$ cat config.mk
export PLATFORM = asap7
export DESIGN_NAME = wb_port_arbiter
export DESIGN_NICKNAME = d
export VERILOG_FILES = /design/src/rtl/wb_port_arbiter.sv
export SDC_FILE = /design/constraint.sdc
export NUM_CORES = 1
export LEC_CHECK = 0
export BUFFER_PORTS_ARGS = -buffer_cell BUFx4_ASAP7_75t_R
export CAP_MARGIN = 25
export CORE_MARGIN = 1.2
export CORE_UTILIZATION = 40
export CORNER = BC
export CTS_CLUSTER_DIAMETER = 15
export DETAILED_ROUTE_END_ITERATION = 12
export PLACE_DENSITY = 0.61
export SETUP_SLACK_MARGIN = 20.0
export SKIP_LAST_GASP = 1
export SLEW_MARGIN = 20
export SYNTH_ARGS = -nofsm -noshare
export SYNTH_HDL_FRONTEND = slang
export SYNTH_SLANG_ARGS = --single-unit
export TNS_END_PERCENT = 20
$ cat constraint.sdc
# times in ps, capacitances in fF
create_clock -name clk -period 200 [get_ports clk]
set_clock_uncertainty 5 [all_clocks]
set_input_delay 40 -clock clk [delete_from_list [all_inputs] [get_ports clk]]
set_output_delay 40 -clock clk [all_outputs]
set_load 2 [all_outputs]
$ cat src/rtl/wb_port_arbiter.sv
// Register-file write-port arbiter: in-order writeback has priority, late results
// queue in a small FIFO with bounded starvation and WAW squashing of stale entries.
module wb_port_arbiter #(
  parameter int N          = 32,
  parameter int DEPTH      = 4,
  parameter int STARVE_MAX = 4
) (
  input  logic                       clk,
  input  logic                       rst,
  input  logic                       p_valid,
  input  logic [4:0]                 p_rd,
  input  logic [N-1:0]               p_data,
  output logic                       p_stall,
  input  logic                       s_valid,
  input  logic [4:0]                 s_rd,
  input  logic [N-1:0]               s_data,
  output logic                       s_ready,
  output logic                       rf_we,
  output logic [4:0]                 rf_rd,
  output logic [N-1:0]               rf_wdata,
  output logic [$clog2(DEPTH+1)-1:0] fifo_count
);

  localparam int AW = $clog2(DEPTH);
  localparam int CW = $clog2(DEPTH+1);
  localparam int SW = $clog2(STARVE_MAX+1);

  logic [4:0]       rd_q   [DEPTH];
  logic [N-1:0]     data_q [DEPTH];
  logic [DEPTH-1:0] vld_q;
  logic [DEPTH-1:0] sq_q;
  logic [AW-1:0]    rd_ptr;
  logic [AW-1:0]    wr_ptr;
  logic [SW-1:0]    starve_cnt;

  logic empty, head_sq, push, pop, p_grant, h_grant;

  // Handshakes: a push happens when s_valid & s_ready at the edge; p_stall high
  // means the primary write was not taken this cycle and must be held.
  assign empty   = (fifo_count == '0);
  assign head_sq = sq_q[rd_ptr];
  assign s_ready = (fifo_count != CW'(DEPTH));
  assign push    = s_valid & s_ready;
  assign p_stall = p_valid & ~p_grant;

  always_comb begin
    p_grant = 1'b0;
    h_grant = 1'b0;
    pop     = 1'b0;
    if (empty) begin
      p_grant = p_valid;
    end else if (head_sq) begin
      // Stale head drains silently and never costs the primary a cycle.
      pop     = 1'b1;
      p_grant = p_valid;
    end else if (!p_valid || starve_cnt == SW'(STARVE_MAX)) begin
      h_grant = 1'b1;
      pop     = 1'b1;
    end else begin
      p_grant = 1'b1;
    end
  end

  always_ff @(posedge clk) begin
    if (rst) begin
      rf_we    <= 1'b0;
      rf_rd    <= '0;
      rf_wdata <= '0;
    end else if (p_grant) begin
      rf_we    <= (p_rd != 5'd0);
      rf_rd    <= p_rd;
      rf_wdata <= p_data;
    end else if (h_grant) begin
      rf_we    <= (rd_q[rd_ptr] != 5'd0);
      rf_rd    <= rd_q[rd_ptr];
      rf_wdata <= data_q[rd_ptr];
    end else begin
      rf_we    <= 1'b0;
    end
  end

  always_ff @(posedge clk) begin
    if (rst) begin
      starve_cnt <= '0;
    end else if (empty || pop) begin
      starve_cnt <= '0;
    end else if (starve_cnt != SW'(STARVE_MAX)) begin
      starve_cnt <= starve_cnt + SW'(1);
    end
  end

  always_ff @(posedge clk) begin
    if (rst) begin
      vld_q      <= '0;
      sq_q       <= '0;
      rd_ptr     <= '0;
      wr_ptr     <= '0;
      fifo_count <= '0;
    end else begin
      // Queued results are older than the primary write granted now.
      for (int i = 0; i < DEPTH; i++) begin
        if (p_grant && p_rd != 5'd0 && vld_q[i] && rd_q[i] == p_rd)
          sq_q[i] <= 1'b1;
      end
      if (pop) begin
        vld_q[rd_ptr] <= 1'b0;
        sq_q[rd_ptr]  <= 1'b0;
        rd_ptr        <= rd_ptr + AW'(1);
      end
      if (push) begin
        rd_q[wr_ptr]   <= s_rd;
        data_q[wr_ptr] <= s_data;
        vld_q[wr_ptr]  <= 1'b1;
        sq_q[wr_ptr]   <= 1'b0;
        wr_ptr         <= wr_ptr + AW'(1);
      end
      case ({push, pop})
        2'b10:   fifo_count <= fifo_count + CW'(1);
        2'b01:   fifo_count <= fifo_count - CW'(1);
        default: fifo_count <= fifo_count;
      endcase
    end
  end

endmodule

Yosys cells after proc, flatten, opt, wreduce, memory -nomap -nowiden
Memory sizes are Yosys's and may differ from the RTL's. A register that Yosys moved wholly into a read port is not among the register bits. Cells that the tools add are included.

Bitwise logic cells: 9. Eq/ne operators: 9. Divide/modulo/power cells: 0. Magnitude comparators: 4. Reductions and logical operators: 20. Shift-type cells: 0. Mux-type cells: 42. $mul: 0. Add/subtract/negate cells: 5.

Operator list (count): 32-bit 2-to-1 mux (2); 1-bit 2-to-1 mux (24); 4-bit 2-to-1 mux (6); 5-bit equality test (4); 4-bit AND (3); 1-bit logical AND (11); 5-bit 2-to-1 mux (2); 5-bit nonzero test (2); 2-bit 2-to-1 mux (4); 4-bit inverter (2); 3-bit by 1-bit adder with 3-bit output (second input constant) (2); 2-bit by 3-bit < comparator with 1-bit output (second input constant) (2); 3-bit != test (second input constant) (2); 3-bit one-hot mux with 2 select lines (1); 2-bit by 1-bit adder with 2-bit output (second input constant) (2); 1-bit demux with 2-bit select (2); 2-bit by 1-bit >= comparator with 1-bit output (second input constant) (2); 4-bit bitwise OR (1); 2-bit nonzero test (2); 3-bit equality test (second input constant) (1); 3-bit zero test (1); 3-bit by 1-bit subtractor with 3-bit output (second input constant) (1); 1-bit AND (2); 1-bit binary-select mux with 2-bit select (1); other kinds (6) (7).

Word-level logic and storage cells: 100. Bits in writable memories: 148. Latch bits: 0. Memories kept: 2. Bits in read-only memories: 0. Output and inout port bits: 43. Flip-flop bits (word level): 56.

Memories: data_q (words 4, bits a word 32, rd ports 1, clocked after memory_dff 1, write ports 1, RTL line 29) `logic [N-1:0] data_q [DEPTH];`; rd_q (words 4, bits a word 5, rd ports 5, clocked after memory_dff 1, write ports 1, RTL line 28) `logic [4:0] rd_q [DEPTH];`.

Longest topological paths before layout
Gate-level depths: netlist of run 1.

Depth in word-level cells: 15. Mapped depth: 8.

Worst setup path after synthesis of run 1
No wires, ideal clock.

Path kind: register -> register. From: reg rd_ptr[0]. To: reg rf_rd[0]. Path slack: -5.9 ps. Required time: 179.7 ps. Period minus slack after synthesis: 205.9 ps. Buffers on the path: 3. Arrival: 185.6 ps. Library setup time: 15.3 ps. Stages on the path, launching flop included: 9. Cells stage by stage: DFFHQNx1 -> BUFx6f -> INVx3 -> AO211x2 -> AND3x1 -> BUFx6f -> OA21x2 -> BUFx6f -> AO32x2.

Word-level cells in the longest chain between the ends: 5. Elaborated cells between the ends (all ways): 8.

RTL lines: start: declaration (RTL line 32) `logic [AW-1:0] rd_ptr;`; start signal: assignment (RTL line 108) `rd_ptr <= rd_ptr + AW'(1);`; 1-bit binary-select mux with 2-bit select (*) (RTL line 41) `assign head_sq = sq_q[rd_ptr];`; 1-bit 2-to-1 mux (implied by the code) (*) (RTL line 41); 1-bit 2-to-1 mux (RTL line 52) `end else if (head_sq) begin`; 1-bit 2-to-1 mux (RTL line 50) `if (empty) begin`; 5-bit 2-to-1 mux / 2-bit nonzero test (equally long branches); end signal: assignment (RTL line 71) `rf_rd <= p_rd;`; end signal: assignment (RTL line 75) `rf_rd <= rd_q[rd_ptr];`; end: declaration (RTL line 19) `output logic [4:0] rf_rd,`.

Every way passes the cells marked *; elsewhere a longest branch is shown, timed or not. The select of a mux whose other input is x is not followed. A chain may end at the register's enable or synchronous reset.

Final worst setup path of run 1
From: reg rd_ptr[0]. To: out p_stall.

Word-level cells in the longest chain between the ends: 6.

RTL lines: 1-bit binary-select mux with 2-bit select (RTL line 41); 1-bit 2-to-1 mux (implied by the code) (RTL line 41); 1-bit 2-to-1 mux (RTL line 52); 1-bit 2-to-1 mux (RTL line 50); 1-bit inverter (RTL line 44) `assign p_stall = p_valid & ~p_grant;`; 1-bit AND (RTL line 44); end: declaration (RTL line 13) `output logic p_stall,`.

No other way between the ends. The select of a mux whose other input is x is not followed.

==> results of run 1 <==
## Yosys cell counts, drive strengths merged
master / count
DFFHQN: 206
AO21: 163
INV: 129
BUF: 88
OA211: 87
NOR2: 83
NAND2: 72
AND2: 64
AND3: 44
OR2: 27
XNOR2: 25
AO32: 24
OR3: 22
NOR3: 16
OA31: 16
OAI21: 7
AND4: 6
OR4: 6
AOI221: 5
OA21: 5
OR5: 5
AO211: 2
AOI21: 2
AND5: 1
AO31: 1
AOI211: 1
NAND3: 1
OA33: 1
XOR2: 1
## sequential cells by signal, summed over array words and instances, names as in the netlist, named ones only
| register | count |
|---|---|
| rd_q | 20 |
| fifo_count | 3 |
| starve_cnt | 3 |
| vld_q | 4 |
| rf_rd | 5 |
| wr_ptr | 2 |
| rf_we | 1 |
| rd_ptr | 2 |
| rf_wdata | 32 |
| data_q | 128 |
| sq_q | 4 |
## what timing repair did
action / 4_1_cts / 5_1_grt
pin swaps: 64 / 38
hold buffers: 92 / 36
setup endpoints to repair: 245 / 246
gates cloned: 5 / 14
setup buffers: 10 / 11
hold endpoints to repair: 163 / 37
resized for setup: 55 / 65
## through the flow
step	utilization (%)	instance area, sq um	hold WS (ps)	std cells
6_report	53.0	186	3.20	1574
5_1_grt	53.0	186	0.0617	1574
4_1_cts	50.7	179	0.0477	1513
2_1_floorplan	-	145	28.1	1110
3_5_place_dp	46.0	162	29.3	1362
3_3_place_gp	46.0	162	29.2	1362
## cells in the final DEF (no fill, tap or decap), drive strengths merged
| master | count |
|---|---|
| AO21 | 163 |
| OR2 | 27 |
| NAND2 | 72 |
| AO32 | 24 |
| XNOR2 | 25 |
| OR4 | 6 |
| OR5 | 5 |
| OA33 | 1 |
| INV | 131 |
| XOR2 | 1 |
| AOI211 | 1 |
| NAND3 | 1 |
| AND2 | 64 |
| OA21 | 5 |
| OR3 | 22 |
| AOI21 | 2 |
| OA211 | 87 |
| BUF | 411 |
| AO211 | 2 |
| AND5 | 1 |
| AND4 | 6 |
| AO31 | 1 |
| NOR3 | 16 |
| NOR2 | 83 |
| OA31 | 16 |
| AND3 | 45 |
| DFFHQN | 206 |
| OAI21 | 7 |
| AOI221 | 5 |
## cell type report
class | count | area [sq um]
clock buffers | 42 | 6.25
well taps | 138 | 4.02
multi-input cells | 688 | 73.4
inverters | 129 | 5.86
clock inverters | 2 | 0.175
fillers | 1860 | 166
flip-flops and latches | 206 | 60.2
repair buffers | 369 | 36.6
## path summary, 6_finish.rpt
kind,from,end,slack [ps],depth (start not counted)
min,p_valid,rf_rd[4],3,3
max reg2reg,fifo_count[1],data_q[0][20],-34,10
max,rd_ptr[0],p_stall,-55,5
min reg2reg,vld_q[2],vld_q[2],30,1
## worst min-delay path, cell delays in order
cell and delay (ps):
BUFx4 21, NOR3x1 13, OA31x2 17
## routing by layer
metal,GRT usage [%],part of all wire (%)
M3,17.0,45
M2,22.4,43
M5,1.74,2.9
M7,0,0
M6,0,0
M4,1.95,8.5
## cell families after synthesis
logic type	after synthesis	share of synthesized area (%)
and+or+nand+nor	347	22.3
AOI/OAI and AO/OA	314	24.0
buffers and inverters	217	9.17
DFF	206	41.6
xor gates and xnor gates	26	2.89
## power breakdown
part | internal (mW) | switching (mW)
combinational | 1.47 | 1.06
sequential | 2.24 | 0.259
clock | 0.783 | 0.575
total | 4.49 | 1.89
==> impl_metrics.csv, run 1 <==
group,metric,value,unit
outcome,status,"complete, but fails checks",
outcome,violations,"setup timing",
setup_path,crit_required,155,ps
clock_network,htree_levels,1,
routing,first_pass_iters,4,
logic_synthesis,yosys.area.top_type,"DFFHQNx1",
setup_path,startpoint_type,"flip-flop",
placed_design,dp_hpwl,2290,microns
setup_path,cp_max_fo,4,
placed_design,preCtsSetupSlack,-18.5,ps
global_route,grt_pass1_wl,5210,microns
timing,fin_tns_setup,-4441,ps
timing,worst_pin_slew,76.0,ps
timing,finalCritPeriodShare,127,%
logic_synthesis,synth_fp_nets,1188,
setup_path,slowest_delay,49,ps
logic_synthesis,ys_warn_count,1,
logic_synthesis,synthTopCellsByArea,"DFFHQNx1, AO21x1, OA211x2",
logic_synthesis,synth_top_area_share,41.6,%
timing,setup_slack,-54.7,ps
placed_design,io_buffers,120,
floorplanning,die_h,21.4,microns
routing,vias,11035,
setup_path,crit_chain,"AND2x2, AO211x2, BUFx6f, AND4x1, BUFx4f",
floorplanning,die_w,21.4,microns
power_and_ir_drop,p_total,6.39,mW
setup_path,cp.arrival,210,ps
routing,wl_per_cell,2.30,microns
routing,wl_m4,309,microns
logic_synthesis,avgSynthCellArea,0.130,sq um
run,drv_cap,0,
placed_design,gp_congestion,0.558,
global_route,grt_use_total,8.85,%
floorplanning,start_util,41.0,%
logic_synthesis,syn_inst,1110,
global_route,grt_pass1_vias,9519,
timing,min_period,255,ps
clock_network,clk_latency,73,ps
floorplanning,ios,121,
power_and_ir_drop,power.density,34200,nW/um^2
timing,max_slew_margin,76.2,%
routing,drt_wl_total,3620,microns
global_route,overflow,0,
timing,max_freq,3930,MHz
layout,area_growth,29.3,%
clock_network,root_buffer,"BUFx4",
timing,slew_viol_final,0,
timing,rsz0062_at_grt,"true",
routing,ant_nets,0,
routing,drc,0,
logic_synthesis,synth.ff_latch_count,206,
setup_path,path_buf_inv,2,
logic_synthesis,synth_area,144,sq um
clock_network,clkSinkCount,206,
clock_network,clk_pin_slew,13,ps
layout,diodes,0,
routing,routed-wl-m3,1640,microns
floorplanning,coreArea,352,sq um
setup_path,crit_path_top_delay_cell,"DFFHQNx2",
clock_network,ctsLongestPathBuffers,3,
setup_path,end_kind,"primary output",
global_route,grt_max_degree,40,
min_path,hold_path.class,"input port to flip-flop",
routing,wl_m2,1570,microns
clock_network,cts_tree,"done",
floorplanning,rows,69,
power_and_ir_drop,p_leak,128,nW
setup_path,path_class,"flip-flop to primary output",
layout,layout-drive-gt1-share,48.2,%
logic_synthesis,yosysUniqueCellTypes,39,
logic_synthesis,ys_seq_area_share,41.6,%
power_and_ir_drop,vdd_ir_drop_max,0.00926,V
clock_network,numCtsBuffers,25,
setup_path,crit_family,"flip-flops",
routing,drtIter0Drc,249,
routing,viasPerCell,7.01,
layout,nNetsFinal,1497,
timing,final_hold_viol_count,0,
timing,setup_viol,205,
floorplanning,dieArea,458,sq um
Note: power is estimated with default switching activity, not from simulation.
==> run 2, diff against run 1 <==
--- a/config.mk
+++ b/config.mk
@@ -8,11 +8,12 @@
 export BUFFER_PORTS_ARGS = -buffer_cell BUFx4_ASAP7_75t_R
 export CAP_MARGIN = 25
 export CORE_MARGIN = 1.2
-export CORE_UTILIZATION = 40
+export CORE_UTILIZATION = 30
 export CORNER = BC
 export CTS_CLUSTER_DIAMETER = 15
 export DETAILED_ROUTE_END_ITERATION = 12
-export PLACE_DENSITY = 0.61
+export PLACE_DENSITY = 0.49
+export REMOVE_ABC_BUFFERS = 1
 export SETUP_SLACK_MARGIN = 20.0
 export SKIP_LAST_GASP = 1
 export SLEW_MARGIN = 20
==> run 2 against run 1 <==
Effect of this change:
- the run still ends with setup timing unresolved
- power up 1.2%
- flip-flop and latch count unchanged
- sequential power hardly changed
- wire length rose by 4.0%
- critical path depth up 2
- fmax down 2.4%
- core utilization shrank 15 points
- worst hold slack improved by 0.21 ps
- final cell count decreased by 5.0%
- critical endpoint unchanged
- first-iteration DRC count shrank 37%
- largest power group unchanged
- sequential share of layout area up 0.84 points
==> impl_metrics.csv, run 2 (synthesis results as in run 1) <==
group,metric,value,unit
layout,diodes,0,
clock_network,cts_tree,"done",
clock_network,clk_latency,64,ps
run,drv_cap,0,
floorplanning,start_util,30.5,%
outcome,status,"complete, but fails checks",
floorplanning,die_w,24.3,microns
clock_network,clkSinkCount,206,
routing,ant_nets,0,
routing,vias,10555,
layout,area_growth,25.9,%
layout,nNetsFinal,1407,
timing,max_slew_margin,76.8,%
setup_path,startpoint_type,"flip-flop",
global_route,grt_max_degree,38,
floorplanning,rows,80,
clock_network,htree_levels,1,
timing,worst_pin_slew,74.2,ps
setup_path,end_kind,"primary output",
routing,drt_wl_total,3770,microns
timing,final_hold_viol_count,0,
timing,max_freq,3830,MHz
power_and_ir_drop,power.density,35600,nW/um^2
layout,largest-register,"data_q",
floorplanning,ios,121,
timing,holdWs,3.41,ps
timing,min_period,261,ps
global_route,grt_use_total,7.17,%
routing,first_pass_iters,4,
clock_network,numCtsBuffers,14,
timing,setup_slack,-61.0,ps
layout,largest_register_ffs,128,
timing,slew_viol_final,0,
placed_design,dp_hpwl,2410,microns
floorplanning,coreArea,472,sq um
global_route,grt_pass1_vias,9510,
floorplanning,die_h,24.3,microns
layout,layout-drive-gt1-share,44.0,%
routing,wl_per_cell,2.52,microns
timing,finalCritPeriodShare,130,%
setup_path,cp.arrival,216,ps
timing,rsz0062_at_grt,"true",
clock_network,clk_pin_slew,14,ps
setup_path,path_class,"flip-flop to primary output",
layout,final_cell_mix,"DFFHQNx1, AO21x1, INVx1",
placed_design,preCtsSetupSlack,-18.3,ps
routing,viasPerCell,7.06,
clock_network,ctsLongestPathBuffers,3,
min_path,hold_path.class,"input port to flip-flop",
layout,stdcell_count,1496,
power_and_ir_drop,p_leak,127,nW
power_and_ir_drop,vdd_ir_drop_max,0.0135,V
setup_path,cp_max_fo,5,
layout,utilization,38.5,%
timing,setup_viol,209,
global_route,overflow,0,
placed_design,placed_cells,1389,
routing,drtIter0Drc,157,
layout,final_common_cell,"DFFHQNx1",
placed_design,gp_congestion,0.552,
floorplanning,dieArea,592,sq um
placed_design,io_buffers,120,
global_route,grt_pass1_wl,5360,microns
outcome,violations,"setup timing",
routing,drc,0,
layout,fillers,2255,
setup_path,crit_required,155,ps
clock_network,root_buffer,"BUFx8",
layout,reg_top3,"data_q (128), rf_wdata (32), rd_q (20)",
==> run 2: changes by cell type in the layout (fill, tap and decap cells not counted), moves of 2 or more <==
cell / previous run / this run
AND2x2: 41 / 49
AND2x4: 23 / 15
BUFx12: 4 / 2
BUFx12f: 8 / 12
BUFx16f: 0 / 12
BUFx2: 141 / 42
BUFx24: 0 / 2
BUFx3: 55 / 63
BUFx4f: 9 / 5
BUFx8: 22 / 3
DFFHQNx1: 201 / 203
DFFHQNx2: 4 / 2
INVx3: 4 / 2
==> run 2: layer usage <==
metal	routed length, microns	global-route usage [%]	up-vias	share of wire [%]
M7	0	0	-	0
M6	0	0	0	0
M5	93	1.27	0	2.5
M4	267	1.56	92	7.1
M3	1690	13.6	478	45
M2	1720	18.5	5821	46
M1	-	-	4164	-
==> run 2: repair_timing <==
action | 4_1_cts | 5_1_grt
setup buffers | 20 | 5
endpoints found under the setup margin | 219 | 232
gates cloned | 6 | 11
pin swaps | 55 | 29
hold buffers | 37 | 5
resized for setup | 45 | 64
hold endpoints to repair | 99 | 5
==> run 2: area by class of cell <==
cell class                 instances  area (sq um)  area share (%)
multi-input combinational        688          72.9            40.1
sequential                       206          60.1            33.1
timing repair buffer             290          31.7            17.4
clock buffer                      21          5.95            3.27
inverter                         129          5.80            3.19
tap                              160          4.67            2.57
clock inverter                     2         0.554           0.305
==> run 2: power breakdown <==
group | internal, mW | total, mW | switching [mW]
Sequential | 2.24 | 2.49 | 0.252
Clock | 0.854 | 1.48 | 0.624
Combinational | 1.45 | 2.50 | 1.05
Total | 4.54 | 6.46 | 1.92
==> run 2: through the flow <==
step	cell area (sq um)	total power, mW	TNS [ps]
2_1_floorplan	137	4.24	-32514
3_5_place_dp	163	4.83	-1132
3_3_place_gp	163	4.84	-958
6_report	182	6.46	-5466
5_1_grt	182	6.67	-6320
4_1_cts	176	6.43	-4857
==> run 2: worst paths after layout <==
kind / cells after the start / end / from / slack, ps
worst max-delay path: 7 / p_stall / rd_ptr[0] / -61
worst min-delay path: 3 / rd_q[2][1] / s_rd[1] / 3
worst max register to register: 11 / data_q[2][5] / fifo_count[1] / -45
worst min register to register: 1 / vld_q[1] / vld_q[1] / 29
==> run 2: worst max-delay path, stage by stage, from the launching register on <==
cell	delay, ps
DFFHQNx1	39
BUFx6f	16
AND2x4	14
AO211x2	19
BUFx6f	13
BUFx6f	11
AND4x1	24
BUFx4f	15
==> run 3, diff against run 2 <==
--- a/config.mk
+++ b/config.mk
@@ -20,4 +20,3 @@
 export SYNTH_ARGS = -nofsm -noshare
 export SYNTH_HDL_FRONTEND = slang
 export SYNTH_SLANG_ARGS = --single-unit
-export TNS_END_PERCENT = 20
==> run 3 against run 2 <==
Effect of this change:
- the run still ends with setup timing unresolved
- non-clock buffer count grew 61
- global-route usage increased by 0.89 points
- final area increased by 9.0%
- via count increased by 5.5%
- flip-flop and latch count unchanged
- die area stayed put
- worst hold slack worse by 0.34 ps
- register-to-register slack about the same
- final cell count rose by 4.1%
- clock power barely moved
- critical endpoint unchanged
- largest cell class unchanged
==> impl_metrics.csv, run 3 (synthesis results as in run 1) <==
group,metric,value,unit
setup_path,path_buf_inv,4,
routing,wl_per_cell,2.62,microns
setup_path,startpoint_type,"flip-flop",
layout,final_cell_mix,"DFFHQNx1, AO21x1, INVx1",
routing,vias,11138,
setup_path,end_kind,"primary output",
clock_network,clkSinkCount,206,
min_path,hold_path_startpoint,"s_rd[1]",
timing,max_freq,3830,MHz
layout,largest-register,"data_q",
timing,fin_tns_setup,-6314,ps
clock_network,numCtsBuffers,14,
floorplanning,die_h,24.3,microns
routing,drtIter0Drc,156,
timing,setup_slack,-60.8,ps
setup_path,crit_family,"buffers and inverters",
placed_design,preCtsSetupSlack,-18.3,ps
routing,drt_wl_total,4080,microns
placed_design,io_buffers,120,
global_route,overflow,0,
routing,drc,0,
clock_network,clk_pin_slew,15,ps
outcome,violations,"setup timing",
layout,layout-drive-gt1-share,50.5,%
run,drv_cap,0,
timing,max_slew_margin,77.0,%
clock_network,ctsLongestPathBuffers,3,
global_route,grt_pass1_wl,5920,microns
timing,setup_viol,208,
outcome,status,"complete, but fails checks",
setup_path,crit_top_cell,"BUFx6f",
min_path,hold_path.class,"input port to flip-flop",
layout,reg_top3,"data_q (128), rf_wdata (32), rd_q (20)",
floorplanning,die_w,24.3,microns
layout,diodes,0,
global_route,grt_pass1_vias,10073,
power_and_ir_drop,power.density,33700,nW/um^2
setup_path,cp_max_fo,5,
layout,regArea,60.1,sq um
routing,first_pass_iters,4,
setup_path,crit_required,155,ps
timing,slew_viol_final,0,
floorplanning,ios,121,
setup_path,path_class,"flip-flop to primary output",
clock_network,clk_latency,63,ps
clock_network,cts_tree,"done",
layout,nNetsFinal,1469,
timing,rsz0062_at_grt,"true",
timing,final_hold_viol_count,0,
placed_design,gp_congestion,0.552,
clock_network,htree_levels,1,
timing,finalCritPeriodShare,130,%
clock_network,root_buffer,"BUFx8",
layout,fillers,2280,
routing,viasPerCell,7.15,
setup_path,crit_chain,"BUFx6f, AND2x4, AO211x2, BUFx6f, BUFx6f, AND4x1, BUFx4f",
power_and_ir_drop,p_total,6.67,mW
timing,min_period,261,ps
power_and_ir_drop,clkPwrFrac,22.2,%
layout,largest_register_ffs,128,
setup_path,slowest_delay,39,ps
floorplanning,start_util,30.5,%
routing,ant_nets,0,
global_route,use_m3,15.5,%
layout,multi_input_area,78.2,sq um
power_and_ir_drop,p_leak,150,nW
floorplanning,coreArea,472,sq um
power_and_ir_drop,intPower,4.66,mW
placed_design,dp_hpwl,2410,microns
global_route,grt-busiest-layer,"M2",
power_and_ir_drop,seqPwrFrac,37.9,%
layout,area_growth,37.3,%
power_and_ir_drop,vdd_ir_drop_max,0.0139,V
power_and_ir_drop,combPwrFrac,39.9,%
setup_path,worstSetupStartpoint,"rd_ptr[0]",
global_route,grtUsagem2,20.8,%
floorplanning,dieArea,592,sq um
global_route,grt_use_total,8.06,%
layout,final_common_cell,"DFFHQNx1",
global_route,grt_max_degree,38,
setup_path,crit_path_top_delay_cell,"DFFHQNx1",
power_and_ir_drop,sw_frac_of_total,30.2,%
timing,worst_pin_slew,73.7,ps
floorplanning,rows,80,
setup_path,cp.arrival,216,ps
power_and_ir_drop,switching_power,2.01,mW
setup_path,reg2reg_from,"fifo_count[1]",
global_route,grt_use_m4,1.72,%
-- run 3: cell count changes in the layout (fill, tap and decap cells not counted), moves of 13 or more --
cell / delta
NOR2x1: -53
NOR2x2: +53
AND2x2: -34
AND2x4: +34
BUFx12f: +23
BUFx6f: +23
BUFx3: +16
BUFx4: -15
BUFx4f: +13
-- run 3: per-layer routing --
| metal | up-vias | routed length [microns] |
|---|---|---|
| M1 | 4290 | - |
| M2 | 6164 | 1780 |
| M3 | 600 | 1870 |
| M4 | 84 | 343 |
| M5 | 0 | 93 |
| M6 | 0 | 0 |
| M7 | - | 0 |
-- run 3: final timing paths --
path	endpoint	slack [ps]	depth (start not counted)
min	rd_q[2][1]	3	3
min reg2reg	vld_q[1]	29	1
max	p_stall	-61	7
max reg2reg	data_q[0][10]	-46	12
-- run 3: worst register-to-register path, stage by stage (launching register included) --
cell and delay, ps:
DFFHQNx1 42, BUFx3 19, BUFx6f 13, BUFx6f 12, NAND2x2 8, BUFx6f 13
OA21x2 18, AND4x2 28, BUFx6f 17, BUFx6f 16, BUFx12f 13, NOR2x2 19
AO21x1 16
-- run 3: per-stage QoR --
stage	util [%]	cells	hold WS, ps	cell area (sq um)
floorplan	-	1022	28.2	137
global placement	34.6	1389	29.0	163
detailed placement	34.6	1389	29.0	163
CTS	40.3	1533	0.449	190
global route	41.9	1558	0.109	198
finish	41.9	1558	3.07	198
-- run 3: area by class of cell --
type / count / share of cell area, %
Multi-Input combinational cell: 689 / 39.5
Sequential cell: 206 / 30.4
Timing Repair Buffer: 351 / 21.5
Inverter: 129 / 3.06
Clock buffer: 21 / 3.00
Tap cell: 160 / 2.36
Clock inverter: 2 / 0.280
-- run 3: power by group through the flow --
stage	sequential [mW]	clock (mW)	combinational [mW]
after floorplan	2.60	0	1.64
after global placement	2.54	0	2.30
after detailed placement	2.54	0	2.30
after CTS	2.51	1.50	2.58
after global routing	2.55	1.55	2.77
final	2.53	1.48	2.66
-- run 3: timing repair --
action / CTS / global route
pin swaps: 109 / 85
gates resized for setup: 226 / 99
setup endpoints to repair: 219 / 230
setup buffers: 47 / 17
gates cloned: 37 / 3
hold endpoints to repair: 99 / 5
hold buffers: 37 / 5
